$ cat src/rtl/idli_utx_ctl_m.sv
// UART TX controller: pairs EX nibbles into bytes, queues them in a byte FIFO and sends 8N1 frames.
// Define IDLI_UTX_PARITY_EN to insert an even-parity bit between the data bits and the stop bit.
module idli_utx_ctl_m #(
    parameter int DEPTH    = 4,
    parameter int BAUD_DIV = 16
) (
    input  logic                   i_utx_gck,
    input  logic                   i_utx_rst_n,
    input  logic                   i_utx_vld,
    input  logic [3:0]             i_utx_data,
    output logic                   o_utx_acp,
    output logic [$clog2(DEPTH):0] o_utx_lvl,
    output logic                   o_utx_busy,
    output logic                   o_utx_tx
);
    localparam int PW = $clog2(DEPTH);
    localparam int LW = PW + 1;
    localparam int CW = $clog2(BAUD_DIV);

    typedef enum logic [2:0] {
        ST_IDLE   = 3'd0,
        ST_START  = 3'd1,
        ST_DATA   = 3'd2,
        ST_STOP   = 3'd3
`ifdef IDLI_UTX_PARITY_EN
        , ST_PARITY = 3'd4
`endif
    } state_t;

    logic [7:0]    mem_r [DEPTH];
    logic [PW-1:0] wr_ptr_r;
    logic [PW-1:0] rd_ptr_r;
    logic [LW-1:0] count_r;
    logic          pend_r;
    logic [3:0]    low_r;
    state_t        state_r;
    state_t        state_s;
    logic [CW-1:0] baud_r;
    logic [CW-1:0] baud_s;
    logic [2:0]    bit_r;
    logic [2:0]    bit_s;
    logic [7:0]    shift_r;
    logic [7:0]    shift_s;
    logic          tx_r;
    logic          tx_s;
    logic          acp_s;
    logic          empty_s;
    logic          nib_s;
    logic          push_s;
    logic          pop_s;
    logic          baud_end_s;
`ifdef IDLI_UTX_PARITY_EN
    logic          par_r;
    logic          par_s;
`endif

    assign acp_s      = (count_r != LW'(DEPTH));
    assign empty_s    = (count_r == {LW{1'b0}});
    assign nib_s      = i_utx_vld & acp_s;
    assign push_s     = nib_s & pend_r;
    assign baud_end_s = (baud_r == CW'(BAUD_DIV - 1));

    // Serialiser next-state, next-bit and FIFO pop decision
    always_comb begin
        state_s = state_r;
        bit_s   = bit_r;
        shift_s = shift_r;
        tx_s    = tx_r;
        pop_s   = 1'b0;
`ifdef IDLI_UTX_PARITY_EN
        par_s   = par_r;
`endif
        if (baud_end_s) begin
            baud_s = {CW{1'b0}};
        end else begin
            baud_s = baud_r + CW'(1);
        end
        case (state_r)
            ST_IDLE: begin
                baud_s = {CW{1'b0}};
                tx_s   = 1'b1;
                if (!empty_s) begin
                    pop_s   = 1'b1;
                    shift_s = mem_r[rd_ptr_r];
`ifdef IDLI_UTX_PARITY_EN
                    par_s   = ^mem_r[rd_ptr_r];
`endif
                    state_s = ST_START;
                    tx_s    = 1'b0;
                end else begin
                    state_s = ST_IDLE;
                end
            end
            ST_START: begin
                if (baud_end_s) begin
                    state_s = ST_DATA;
                    bit_s   = 3'd0;
                    tx_s    = shift_r[0];
                end else begin
                    tx_s    = 1'b0;
                end
            end
            ST_DATA: begin
                if (baud_end_s) begin
                    shift_s = {1'b0, shift_r[7:1]};
                    if (bit_r == 3'd7) begin
`ifdef IDLI_UTX_PARITY_EN
                        state_s = ST_PARITY;
                        tx_s    = par_r;
`else
                        state_s = ST_STOP;
                        tx_s    = 1'b1;
`endif
                    end else begin
                        bit_s   = bit_r + 3'd1;
                        tx_s    = shift_r[1];
                    end
                end else begin
                    tx_s = tx_r;
                end
            end
`ifdef IDLI_UTX_PARITY_EN
            ST_PARITY: begin
                if (baud_end_s) begin
                    state_s = ST_STOP;
                    tx_s    = 1'b1;
                end else begin
                    tx_s    = tx_r;
                end
            end
`endif
            ST_STOP: begin
                // Back-to-back frames: the next start bit follows the stop bit with no idle gap
                if (baud_end_s) begin
                    if (!empty_s) begin
                        pop_s   = 1'b1;
                        shift_s = mem_r[rd_ptr_r];
`ifdef IDLI_UTX_PARITY_EN
                        par_s   = ^mem_r[rd_ptr_r];
`endif
                        state_s = ST_START;
                        tx_s    = 1'b0;
                    end else begin
                        state_s = ST_IDLE;
                        tx_s    = 1'b1;
                    end
                end else begin
                    tx_s = 1'b1;
                end
            end
            default: begin
                state_s = ST_IDLE;
                baud_s  = {CW{1'b0}};
                tx_s    = 1'b1;
            end
        endcase
    end

    // State, pointer, occupancy and nibble-pending registers
    always_ff @(posedge i_utx_gck) begin
        if (!i_utx_rst_n) begin
            wr_ptr_r <= {PW{1'b0}};
            rd_ptr_r <= {PW{1'b0}};
            count_r  <= {LW{1'b0}};
            pend_r   <= 1'b0;
            low_r    <= 4'h0;
            state_r  <= ST_IDLE;
            baud_r   <= {CW{1'b0}};
            bit_r    <= 3'd0;
            shift_r  <= 8'h00;
            tx_r     <= 1'b1;
`ifdef IDLI_UTX_PARITY_EN
            par_r    <= 1'b0;
`endif
        end else begin
            if (nib_s) begin
                pend_r <= ~pend_r;
                if (!pend_r) begin
                    low_r <= i_utx_data;
                end
            end
            if (push_s) begin
                wr_ptr_r <= wr_ptr_r + PW'(1);
            end
            if (pop_s) begin
                rd_ptr_r <= rd_ptr_r + PW'(1);
            end
            count_r  <= count_r + LW'(push_s) - LW'(pop_s);
            state_r  <= state_s;
            baud_r   <= baud_s;
            bit_r    <= bit_s;
            shift_r  <= shift_s;
            tx_r     <= tx_s;
`ifdef IDLI_UTX_PARITY_EN
            par_r    <= par_s;
`endif
        end
    end

    // FIFO storage write
    always_ff @(posedge i_utx_gck) begin
        if (i_utx_rst_n && push_s) begin
            mem_r[wr_ptr_r] <= {i_utx_data, low_r};
        end
    end

    assign o_utx_acp  = acp_s;
    assign o_utx_lvl  = count_r;
    assign o_utx_busy = !empty_s || (state_r != ST_IDLE);
    assign o_utx_tx   = tx_r;
endmodule

$ cat config.mk
export PLATFORM = asap7
export DESIGN_NAME = idli_utx_ctl_m
export DESIGN_NICKNAME = d
export VERILOG_FILES = /design/src/rtl/idli_utx_ctl_m.sv
export SDC_FILE = /design/constraint.sdc
export NUM_CORES = 1
export LEC_CHECK = 0
export BUFFER_PORTS_ARGS = -buffer_cell BUFx2_ASAP7_75t_R
export CAP_MARGIN = 10
export CORE_MARGIN = 1.5
export CORE_UTILIZATION = 50
export CORNER = TC
export CTS_CLUSTER_SIZE = 30
export DETAILED_ROUTE_END_ITERATION = 6
export GPL_TIMING_DRIVEN = 0
export PLACE_DENSITY = 0.69
export SLEW_MARGIN = 20
export SYNTH_ARGS = -nofsm -noshare
export SYNTH_HDL_FRONTEND = slang
export SYNTH_SLANG_ARGS = --single-unit
$ cat constraint.sdc
# times in ps, capacitances in fF
create_clock -name i_utx_gck -period 430 [get_ports i_utx_gck]
set_input_delay 64.5 -clock i_utx_gck [delete_from_list [all_inputs] [get_ports i_utx_gck]]
set_output_delay 64.5 -clock i_utx_gck [all_outputs]
set_load 0.5 [all_outputs]
==> metrics.md, run 1 <==
| Metric | Value |
|---|---|
| First-pass iteration count of the detailed router | `4` |
| Net switching component of the power | `249.2 uW` |
| Synth top area cells | `DFFHQNx1_ASAP7_75t_R 40%, AND4x1_ASAP7_75t_R 8.8%, AOI21x1_ASAP7_75t_R 8.8%` |
| Wire length per cell | `1.947 um` |
| Buffers added on ports | `12` |
| Sequential share of power | `38.8%` |
| Pin count of the biggest net entering global routing | `12` |
| Worst-Skew Late Latency | `64 ps` |
| Maximum count of clock buffers along a single path | `2` |
| Final hold violation count | `0` |
| All-Layer GR Usage | `6.639%` |
| Total routed wire length on the M2 layer | `350 um` |
| Leakage power of the design | `45.16 nW` |
| Final design utilization | `57.03%` |
| Number of distinct library cell variants in the gate-level netlist after synthesis | `31` |
| # fillers | `479` |
| H-tree depth | `3` |
| Instance area at placement | `49.24 sq um` |
| Cell area after technology mapping | `46.32 sq um` |
| Final total power | `775.3 uW` |
| Worst supply voltage drop on vdd | `4018 uV` |
| Violation count after the first detailed-route iteration | `107` |
| Number of buffers inserted for hold repair after clock tree synthesis | `0` |
| Clock net sink count | `64` |
| Number of vias in the routed layout | `3,213` |
| Antenna diodes | `0` |
| Kind of critical path | `flop to flop` |
| Source of the critical timing path | `baud_r[0]$_SDFF_PP0_` |
| Highest achievable clock rate | `2667 MHz` |
| Part of the total power dissipated in combinational logic | `37.7%` |
| Worst endpoint required time | `482 ps` |
| Via-per-instance ratio | `7.336` |
| Endpoints failing setup | `0` |
| Hold Path Origin | `i_utx_data[0]` |
| Startpoint Class | `flop` |
| Power density over the cells | `14,970 nW/um^2` |
| Post-CTS setup buffer count | `0` |
| Most area-hungry cell type in the Yosys netlist | `DFFHQNx1_ASAP7_75t_R` |
| Fin Hold WS | `28.55 ps` |
| Period minus WS final | `375.0 ps` |
| Setup_tns | `0 ps` |
| Area of the core | `90.83 sq um` |
| Critical R2R Launch | `baud_r[0]$_SDFF_PP0_` |
| Total clock buffers created by CTS | `9` |
| Resize count post-CTS | `0` |
| Classification of the worst-slack hold path | `input pin to flop` |
| Syn_area_per_cell | `0.1362 sq um` |
| Post-synthesis sequential element count | `64` |
| Synthesized net count | `348` |
| DP HPWL | `629.9 um` |
| Via count of the first global-routing pass | `2,958` |
| Commonest cells after routing, fill and taps aside | `64 x DFFHQNx1_ASAP7_75t_R, 43 x BUFx2_ASAP7_75t_R, 40 x AND4x1_ASAP7_75t_R` |
| Worst-case headroom to the max-slew limit | `70.73%` |
| Transition time at the pin with the least slew margin | `93.66 ps` |
| Worst-case clock skew | `5.520 ps` |
| Share of the cycle needed by the critical path after routing | `87.21%` |
| IO Pins | `13` |
| Switching share of power | `32.14%` |
| Routed length on M3 | `418 um` |
| Top-area cell type share of the netlist area | `40.29%` |
| Horizontal die dimension | `12.63 um` |
| Starting density of the core | `51.00%` |
| Cell Rows | `35` |
| Seq/Total Area, Yosys | `40.29%` |
| Number of antenna-violating nets in the routed design | `0` |
| Clock tree from TritonCTS | `done` |
| Area growth, synth to finish | `11.83%` |
| Die boundary height | `12.63 um` |
| Capturing element type of the critical path | `flop` |
| Result of the run | `finished clean` |
| Post-route design area | `51.80 sq um` |
| RSZ-0062 raised after global routing | `no` |
| Total gr overflow | `0` |
| Clock network fraction of total power | `23.5%` |
| Root buffer cell | `BUFx2_ASAP7_75t_R` |
| Routability congestion estimate from global placement | `0.5323` |
| Total of warnings raised by yosys | `1` |
| Max-cap check violation count | `0` |
| Count of final max-slew check failures | `0` |
| Clk pin slew, worst setup/hold paths | `35 ps` |
| Most common cell after layout, fill and taps aside | `DFFHQNx1_ASAP7_75t_R` |
| Number of instances in the synthesized netlist | `340` |
| Maximum net fanout on the critical path | `10` |
| Number of remaining DRC errors | `0` |
| Detailed Route WL | `853 um` |
| Post-layout nets | `371` |
| First-pass GRT wire length | `1.403 mm` |
| Endpoint arrival time on the critical path | `427 ps` |
| Share of layout cells above drive strength 1 | `30.43%` |
| Routed M4 length | `65 um` |
| Int Pwr | `526.1 uW` |
| Die area | `159.4 sq um` |
## layer usage
layer / GRT usage [%] / up-vias / share of wire [%]
M1: - / 1276 / -
M2: 15.56 / 1765 / 41
M3: 12.95 / 151 / 49
M4: 1.621 / 21 / 7.6
M5: 2.172 / 0 / 2.1
M6: 0 / 0 / 0
M7: 0 / - / 0
## worst max-delay path: stages (launching register included)
cell and delay (ps):
DFFHQNx1_ASAP7_75t_R 78, OR4x1_ASAP7_75t_R 30, BUFx2_ASAP7_75t_R 33, AOI211x1_ASAP7_75t_R 43, NAND2x1_ASAP7_75t_R 41, AOI21x1_ASAP7_75t_R 21, FAx1_ASAP7_75t_R 27, XNOR2x2_ASAP7_75t_R 42
XNOR2x2_ASAP7_75t_R 28, AND2x2_ASAP7_75t_R 19
## cells in the mapped netlist (all sizes together)
master and count:
DFFHQN 64, OAI21 15, FA 1, OA211 15, AND3 15, AND4 40, AO221 7, AO21 4
XOR2 3, OA21 5, OR4 7, AO211 2, AOI21 35, XNOR2 4, OR5 3, OR2 13
NOR2 4, OR3 13, OAI22 1, AO33 1, AND2 11, NOR3 2, BUF 24, INV 28
OA31 2, AOI211 2, NAND2 19
## through the flow
step,std cells,setup WS [ps]
3_5_place_dp,422,60.95
4_1_cts,438,55.89
6_report,438,54.99
5_1_grt,438,42.01
2_1_floorplan,340,86.43
3_3_place_gp,422,65.00
## kinds of logic (layout without fill, tap and decap cells)
family                   after synthesis  after routing  share of synthesized area, %
XOR/XNOR                               7              7                         2.424
buffers and inverters                 52             80                         6.893
adder cells (fa/ha/maj)                1              1                        0.4407
AND/OR/NAND/NOR                      127            127                         26.19
flip-flops                            64             64                         40.29
AO/OA/AOI/OAI                         89             89                         23.76
## final timing paths
| kind | to | slack (ps) | cells past startpoint |
|---|---|---|---|
| worst max-delay path | o_utx_lvl[2]$_SDFF_PN0_ | 55 | 9 |
| worst min-delay path | low_r[0]$_SDFFE_PN0P_ | 29 | 2 |
| worst max register to register | o_utx_lvl[2]$_SDFF_PN0_ | 55 | 9 |
| worst min register to register | mem_r[3][3]$_DFFE_PP_ | 51 | 1 |
## power groups by stage
stage	registers (mW)	clock network [mW]	logic [mW]
2_1_floorplan	0.304	0	0.255
3_5_place_dp	0.310	0	0.290
4_1_cts	0.301	0.184	0.292
6_report	0.301	0.182	0.292
5_1_grt	0.304	0.189	0.307
3_3_place_gp	0.309	0	0.289
## cell type report
type	instances	area (sq um)	share of cell area, %
well taps	70	2.041	3.940
clock buffers	16	2.566	4.954
multi-input cells	224	24.47	47.23
plain buffers	24	1.968	3.800
repair buffers	12	0.8748	1.689
inverters	28	1.225	2.364
flip-flops and latches	64	18.66	36.03
## flip-flops by register name, summed over array words and instances, names as in the netlist, named ones only
register,count
shift_r,8
pend_r,1
mem_r,32
bit_r,3
o_utx_lvl,3
baud_r,4
wr_ptr_r,2
low_r,4
o_utx_tx,1
rd_ptr_r,2
state_r,2
Note: power is estimated with default switching activity, not from simulation.
==> inputs of run 2 (changes only) <==
ABC_CLOCK_PERIOD_IN_PS = 430   (was default)
MAX_ROUTING_LAYER = M5   (was default)
==> run 2 against run 1 <==
  * Count of clock-buffer cells in the layout did not move
  * Sequential power hardly changed
  * First-iteration DRC count grew 6.5%
  * Via count is 0.19% higher
  * Sequential cell count is the same
  * Die area unchanged
  * Total power hardly changed
  * Non-clock buffer count did not move
  * Largest power group unchanged
  * Maximum frequency decreased by 0.35%
  * Critical path depth did not move
==> metrics.md, run 2 (synthesis gave the netlist of run 1 again) <==
| Metric | Value |
|---|---|
| Result of the run | `finished clean (unchanged)` |
| Total area of multi-input combinational cells | `24.47 sq um (unchanged)` |
| Area of the core | `90.83 sq um (unchanged)` |
| Period minus WS final | `376.3 ps (was 375.0 ps)` |
| Routed M4 length | `45 um (was 65 um)` |
| Resize count post-CTS | `0 (unchanged)` |
| First-pass GRT wire length | `1.403 mm (unchanged)` |
| Starting density of the core | `51.00% (unchanged)` |
| Count of final max-slew check failures | `0 (unchanged)` |
| Worst-Skew Late Latency | `64 ps (about the same)` |
| Number of buffers inserted for hold repair after clock tree synthesis | `0 (unchanged)` |
| Register bank with the most flops | `mem_r (unchanged)` |
| Total clock buffers created by CTS | `9 (unchanged)` |
| Total gr overflow | `0 (unchanged)` |
| Violation count after the first detailed-route iteration | `114 (was 107)` |
| Instance area at placement | `49.24 sq um (unchanged)` |
| Number of vias in the routed layout | `3,219 (was 3,213)` |
| Share of the cycle needed by the critical path after routing | `87.52% (was 87.21%)` |
| Pin count of the biggest net entering global routing | `12 (unchanged)` |
| Post-CTS setup buffer count | `0 (unchanged)` |
| Routed length on M3 | `418 um (unchanged)` |
| Maximum count of clock buffers along a single path | `2 (unchanged)` |
| First-pass iteration count of the detailed router | `2 (was 4)` |
| DP HPWL | `629.9 um (unchanged)` |
| Die area | `159.4 sq um (unchanged)` |
| Detailed Route WL | `858 um (was 853 um)` |
| Final hold violation count | `0 (unchanged)` |
| Number of antenna-violating nets in the routed design | `0 (unchanged)` |
| Clock tree from TritonCTS | `done (unchanged)` |
| Cell Rows | `35 (unchanged)` |
| Transition time at the pin with the least slew margin | `95.02 ps (was 93.66 ps)` |
| Flip-flop count of the largest register, all copies and words added | `32 (unchanged)` |
| Max-cap check violation count | `0 (unchanged)` |
| Via-per-instance ratio | `7.349 (was 7.336)` |
| Leakage power of the design | `45.16 nW (unchanged)` |
| Most common cell after layout, fill and taps aside | `DFFHQNx1_ASAP7_75t_R (unchanged)` |
| Maximum net fanout on the critical path | `10 (unchanged)` |
| Post-route design area | `51.80 sq um (unchanged)` |
| Area growth, synth to finish | `11.83% (unchanged)` |
| Power density over the cells | `14,970 nW/um^2 (about the same)` |
| Clock net sink count | `64 (unchanged)` |
| Via count of the first global-routing pass | `2,943 (was 2,958)` |
| Startpoint Class | `flop (unchanged)` |
| Capturing element type of the critical path | `flop (unchanged)` |
| Root buffer cell | `BUFx2_ASAP7_75t_R (unchanged)` |
| Antenna diodes | `0 (unchanged)` |
| Total routed wire length on the M2 layer | `373 um (was 350 um)` |
| # fillers | `479 (unchanged)` |
| Classification of the worst-slack hold path | `input pin to flop (unchanged)` |
| Largest registers | `mem_r: 32 flops, shift_r: 8 flops (unchanged)` |
| Die boundary height | `12.63 um (unchanged)` |
| Kind of critical path | `flop to flop (unchanged)` |
| Post-layout nets | `371 (unchanged)` |
| Setup_tns | `0 ps (unchanged)` |
| Routability congestion estimate from global placement | `0.5609 (was 0.5323)` |
| Endpoint arrival time on the critical path | `428 ps (was 427 ps)` |
| Endpoints failing setup | `0 (unchanged)` |
| Wire length per cell | `1.959 um (was 1.947 um)` |
| Register Area | `18.66 sq um (unchanged)` |
| IO Pins | `13 (unchanged)` |
| Number of remaining DRC errors | `0 (unchanged)` |
| Clk pin slew, worst setup/hold paths | `36 ps (was 35 ps)` |
| Worst endpoint required time | `482 ps (about the same)` |
| Commonest cells after routing, fill and taps aside | `64 x DFFHQNx1_ASAP7_75t_R, 43 x BUFx2_ASAP7_75t_R, 40 x AND4x1_ASAP7_75t_R (unchanged)` |
| H-tree depth | `3 (unchanged)` |
| Worst-case headroom to the max-slew limit | `70.31% (was 70.73%)` |
| Worst-case clock skew | `5.861 ps (was 5.520 ps)` |
| All-Layer GR Usage | `8.655% (was 6.639%)` |
| Share of layout cells above drive strength 1 | `30.43% (unchanged)` |
| Worst supply voltage drop on vdd | `4017 uV (was 4018 uV)` |
| Highest achievable clock rate | `2657 MHz (was 2667 MHz)` |
| Horizontal die dimension | `12.63 um (unchanged)` |
| RSZ-0062 raised after global routing | `no (unchanged)` |
| Buffers added on ports | `12 (unchanged)` |
## run 2: cell counts in the layout (fill, tap and decap cells not counted)
Identical to the previous run, type by type.
## run 2: worst max-delay path: stages, from the launching register on
cell and delay, ps:
DFFHQNx1_ASAP7_75t_R 78, OR4x1_ASAP7_75t_R 30, BUFx2_ASAP7_75t_R 34, AOI211x1_ASAP7_75t_R 43, NAND2x1_ASAP7_75t_R 42, AOI21x1_ASAP7_75t_R 21, FAx1_ASAP7_75t_R 27, XNOR2x2_ASAP7_75t_R 42
XNOR2x2_ASAP7_75t_R 28, AND2x2_ASAP7_75t_R 19
## run 2: final cells by class
class	instances	share of cell area, %
tap	70	3.940
buffer	24	3.800
timing repair buffer	12	1.689
sequential	64	36.03
clock buffer	16	4.954
inverter	28	2.364
multi-input combinational	224	47.23
## run 2: final timing paths
check	start	to	slack [ps]	depth (start not counted)
min reg2reg	mem_r[3][3]$_DFFE_PP_	mem_r[3][3]$_DFFE_PP_	51	1
min	i_utx_data[0]	low_r[0]$_SDFFE_PN0P_	28	2
max	baud_r[0]$_SDFF_PP0_	o_utx_lvl[2]$_SDFF_PN0_	54	9
max reg2reg	baud_r[0]$_SDFF_PP0_	o_utx_lvl[2]$_SDFF_PN0_	54	9
## run 2: power breakdown
group / leakage [nW] / switching, mW / internal (mW) / total [mW]
logic: 27.4 / 0.143 / 0.149 / 0.292
clock network: 3.58 / 0.0672 / 0.116 / 0.183
registers: 14.1 / 0.0397 / 0.261 / 0.301
## run 2: metrics by stage
| stage | total power [mW] | instances | hold slack (ps) | utilization (%) | setup slack, ps |
|---|---|---|---|---|---|
| after detailed placement | 0.5998 | 422 | 52.78 | 54.21 | 60.89 |
| after global placement | 0.5982 | 422 | 52.21 | 54.21 | 64.94 |
| after global routing | 0.7999 | 438 | 22.22 | 57.03 | 42.59 |
| final | 0.7757 | 438 | 27.67 | 57.03 | 53.66 |
| after CTS | 0.7761 | 438 | 26.57 | 57.03 | 55.82 |
| after floorplan | 0.5596 | 340 | 51.01 | - | 86.43 |
## run 2: metal layers
metal	global-route usage [%]	vias to the layer above	part of all wire (%)
M3	12.82	127	49
M4	1.424	24	5.2
M6	-	0	0
M2	15.85	1792	43
M7	-	-	0
M5	2.299	0	2.6
M1	-	1276	-
==> inputs of run 3 (changes only) <==
ABC_AREA = 1   (was default)
==> run 3 against run 2 <==
  * Clock power hardly changed
  * Die area is 4.7% higher
  * Core utilization is 0.14 points lower
  * Design area is 5.5% higher
  * Critical path depth is 5 lower
  * Synthesized area is 6.2% higher
  * Sequential cell count stayed put
  * Largest power group is now combinational cells
  * Highest routed layer unchanged
==> metrics.md, run 3 <==
| Metric | Value |
|---|---|
| Flip-flop count of the largest register, all copies and words added | `32 (unchanged)` |
| Area growth, synth to finish | `11.12% (was 11.83%)` |
| RSZ-0062 raised after global routing | `no (unchanged)` |
| Worst endpoint required time | `366 ps (was 482 ps)` |
| Number of distinct library cell variants in the gate-level netlist after synthesis | `25 (was 31)` |
| Critical R2R Launch | `o_utx_lvl[1]$_SDFF_PN0_ (was baud_r[0]$_SDFF_PP0_)` |
| Resize count post-CTS | `0 (unchanged)` |
| Most instantiated flip-flop cell in the synthesis netlist | `DFFHQNx1_ASAP7_75t_R (unchanged)` |
| Antenna diodes | `0 (unchanged)` |
| Cell area after technology mapping | `49.18 sq um (was 46.32 sq um)` |
| Most common cell after layout, fill and taps aside | `DFFHQNx1_ASAP7_75t_R (unchanged)` |
| Transition time at the pin with the least slew margin | `91.34 ps (was 95.02 ps)` |
| Synthesized net count | `402 (was 348)` |
| Horizontal die dimension | `12.92 um (was 12.63 um)` |
| Instance count after placement with tap cells included | `477 (was 422)` |
| Final hold violation count | `0 (unchanged)` |
| Number of buffers inserted for hold repair after clock tree synthesis | `0 (unchanged)` |
| Worst-case headroom to the max-slew limit | `71.46% (was 70.31%)` |
| # fillers | `533 (was 479)` |
| Family with the most delay on the worst path | `flip-flops (was simple AND/OR/NAND/NOR gates)` |
| Via-per-instance ratio | `6.538 (was 7.349)` |
| Starting density of the core | `51.20% (was 51.00%)` |
| Total of warnings raised by yosys | `1 (unchanged)` |
| Endpoints failing setup | `0 (unchanged)` |
| Violation count after the first detailed-route iteration | `51 (was 114)` |
| First-pass GRT wire length | `1.405 mm (was 1.403 mm)` |
| Startpoint Class | `flop (unchanged)` |
| Worst-case clock skew | `6.471 ps (was 5.861 ps)` |
| Number of vias in the routed layout | `3,223 (was 3,219)` |
| Setup_tns | `0 ps (unchanged)` |
| IO Pins | `13 (unchanged)` |
| Endpoint arrival time on the critical path | `255 ps (was 428 ps)` |
| All-Layer GR Usage | `8.609% (was 8.655%)` |
| Most area-hungry cell type in the Yosys netlist | `DFFHQNx1_ASAP7_75t_R (unchanged)` |
| Cell types with the highest counts after synthesis | `64 x DFFHQNx1_ASAP7_75t_R, 45 x INVx1_ASAP7_75t_R, 45 x NAND2x1_ASAP7_75t_R (was 64 x DFFHQNx1_ASAP7_75t_R, 40 x AND4x1_ASAP7_75t_R, 35 x AOI21x1_ASAP7_75t_R)` |
| Share of the cycle needed by the critical path after routing | `74.28% (was 87.52%)` |
| Hold Path Origin | `i_utx_data[3] (was i_utx_data[0])` |
| Post-synthesis sequential element count | `64 (unchanged)` |
| Buffers added on ports | `11 (was 12)` |
| Max-cap check violation count | `0 (unchanged)` |
| Fin cells | `493 (was 438)` |
| Register bank with the most flops | `mem_r (unchanged)` |
| Total clock buffers created by CTS | `9 (unchanged)` |
| Highest achievable clock rate | `3131 MHz (was 2657 MHz)` |
| Die area | `166.8 sq um (was 159.4 sq um)` |
| Buffers plus inverters on the worst setup path | `1 (unchanged)` |
| Detailed Route WL | `857 um (was 858 um)` |
| Worst supply voltage drop on vdd | `4642 uV (was 4017 uV)` |
| Clk pin slew, worst setup/hold paths | `35 ps (was 36 ps)` |
| Most common cell in the netlist | `DFFHQNx1_ASAP7_75t_R (unchanged)` |
| Kind of critical path | `flop to output pin (was flop to flop)` |
| Number of instances in the synthesized netlist | `394 (was 340)` |
| Commonest cells after routing, fill and taps aside | `64 x DFFHQNx1_ASAP7_75t_R, 45 x INVx1_ASAP7_75t_R, 45 x NAND2x1_ASAP7_75t_R (was 64 x DFFHQNx1_ASAP7_75t_R, 43 x BUFx2_ASAP7_75t_R, 40 x AND4x1_ASAP7_75t_R)` |
| H-tree depth | `3 (unchanged)` |
| Largest registers | `mem_r: 32 flops, shift_r: 8 flops (unchanged)` |
| Worst-Skew Late Latency | `65 ps (was 64 ps)` |
| Result of the run | `finished clean (unchanged)` |
| Source of the critical timing path | `o_utx_lvl[1]$_SDFF_PN0_ (was baud_r[0]$_SDFF_PP0_)` |
| Power density over the cells | `14,790 nW/um^2 (was 14,970 nW/um^2)` |
| Root buffer cell | `BUFx2_ASAP7_75t_R (unchanged)` |
| Capturing element type of the critical path | `output pin (was flop)` |
| Period minus WS final | `319.4 ps (was 376.3 ps)` |
| Top-area cell type share of the netlist area | `37.95% (was 40.29%)` |
| DP HPWL | `635.3 um (was 629.9 um)` |
| Clock net sink count | `64 (unchanged)` |
| Leakage power of the design | `47.67 nW (was 45.16 nW)` |
| Syn_area_per_cell | `0.1248 sq um (was 0.1362 sq um)` |
| Post-layout nets | `424 (was 371)` |
| Series of cell instances along the critical path | `NAND2x2 -> NOR2x1 -> NAND2x1 -> BUFx2 (was OR4x1 -> BUFx2 -> AOI211x1 -> NAND2x1 -> AOI21x1 -> FAx1 -> XNOR2x2 -> XNOR2x2 -> AND2x2)` |
| Classification of the worst-slack hold path | `input pin to flop (unchanged)` |
| Cell Rows | `36 (was 35)` |
| Post-CTS setup buffer count | `0 (unchanged)` |
| Slowest cell on crit path | `DFFHQNx1_ASAP7_75t_R (unchanged)` |
| Synth top area cells | `DFFHQNx1_ASAP7_75t_R 38%, OAI21x1_ASAP7_75t_R 10%, NAND2x1_ASAP7_75t_R 8.0% (was DFFHQNx1_ASAP7_75t_R 40%, AND4x1_ASAP7_75t_R 8.8%, AOI21x1_ASAP7_75t_R 8.8%)` |
| Share of layout cells above drive strength 1 | `23.75% (was 30.43%)` |
| Via count of the first global-routing pass | `2,909 (was 2,943)` |
| Clock tree from TritonCTS | `done (unchanged)` |
| Number of remaining DRC errors | `0 (unchanged)` |
| Fin Hold WS | `32.50 ps (was 27.67 ps)` |
| Routability congestion estimate from global placement | `0.5784 (was 0.5609)` |
| Maximum net fanout on the critical path | `6 (was 10)` |
| Area of the core | `96.05 sq um (was 90.83 sq um)` |
| First-pass iteration count of the detailed router | `2 (unchanged)` |
| Die boundary height | `12.92 um (was 12.63 um)` |
| Seq/Total Area, Yosys | `37.95% (was 40.29%)` |
| Total gr overflow | `0 (unchanged)` |
| Pin count of the biggest net entering global routing | `12 (unchanged)` |
| Slowest stage delay, CP | `89 ps (was 78 ps)` |
| Async set or reset register ratio after synthesis | `0% (unchanged)` |
| Count of final max-slew check failures | `0 (unchanged)` |
| Wire length per cell | `1.738 um (was 1.959 um)` |
| Number of antenna-violating nets in the routed design | `0 (unchanged)` |
| Maximum count of clock buffers along a single path | `2 (unchanged)` |
## run 3: cell types whose count changed in the layout (fill, tap and decap cells not counted), moves of 14 or more
| cell | previous run | this run |
|---|---|---|
| BUFx2_ASAP7_75t_R | 43 | 29 |
| AO21x1_ASAP7_75t_R | 4 | 41 |
| INVx1_ASAP7_75t_R | 28 | 45 |
| OA21x2_ASAP7_75t_R | 5 | 25 |
| OAI21x1_ASAP7_75t_R | 15 | 42 |
| AOI21x1_ASAP7_75t_R | 35 | 21 |
| NAND2x1_ASAP7_75t_R | 19 | 45 |
| NOR2x1_ASAP7_75t_R | 3 | 32 |
| AND4x1_ASAP7_75t_R | 40 | 0 |
## run 3: final timing paths
check	endpoint	slack (ps)	depth (start not counted)
worst max register to register	o_utx_lvl[1]$_SDFF_PN0_	119	7
worst min register to register	bit_r[2]$_SDFFE_PN0P_	52	1
worst min-delay path	mem_r[0][7]$_DFFE_PP_	33	3
worst max-delay path	o_utx_busy	111	4
## run 3: routing by layer
metal / wire length [um] / track usage [%]
M7: 0 / -
M6: 0 / -
M5: 21 / 1.969
M4: 47 / 2.203
M3: 408 / 12.38
M2: 379 / 15.77
## run 3: through the flow
step | util (%) | setup slack, ps | power [mW] | area [sq um]
2_1_floorplan | - | 137.9 | 0.5939 | 49.18
3_3_place_gp | 54.22 | 122.8 | 0.6324 | 52.08
3_5_place_dp | 54.22 | 119.4 | 0.6354 | 52.08
4_1_cts | 56.89 | 108.5 | 0.8117 | 54.65
5_1_grt | 56.89 | 93.80 | 0.8362 | 54.65
6_report | 56.89 | 110.6 | 0.8085 | 54.65
## run 3: final cells by class
| type | instances | area (sq um) | share of cell area, % |
|---|---|---|---|
| multi-input cells | 267 | 26.91 | 49.25 |
| well taps | 72 | 2.100 | 3.842 |
| plain buffers | 15 | 1.458 | 2.668 |
| clock buffers | 16 | 2.566 | 4.696 |
| repair buffers | 11 | 0.8019 | 1.467 |
| inverters | 48 | 2.143 | 3.922 |
| flip-flops and latches | 64 | 18.66 | 34.15 |
## run 3: cell families after synthesis
family                   count (synthesis)  synth area share [%]
XOR/XNOR                                 3                 1.008
flip-flops                              64                 37.95
adder cells (fa/ha/maj)                  1                0.4151
AND/OR/NAND/NOR                        130                 24.93
AO/OA/AOI/OAI                          133                 28.37
buffers and inverters                   63                 7.323
## run 3: worst reg2reg max path, stage delays in order, from the launching register on
cell,delay (ps)
DFFHQNx1_ASAP7_75t_R,89
NAND2x2_ASAP7_75t_R,31
OAI21x1_ASAP7_75t_R,24
NOR2x2_ASAP7_75t_R,33
NOR2x1_ASAP7_75t_R,25
OA21x2_ASAP7_75t_R,29
FAx1_ASAP7_75t_R,54
NOR2x1_ASAP7_75t_R,17
## run 3: power breakdown
part	total (mW)	internal (mW)	switching, mW
logic	0.331	0.152	0.179
clock network	0.183	0.116	0.0677
registers	0.294	0.260	0.0341
total	0.808	0.527	0.281
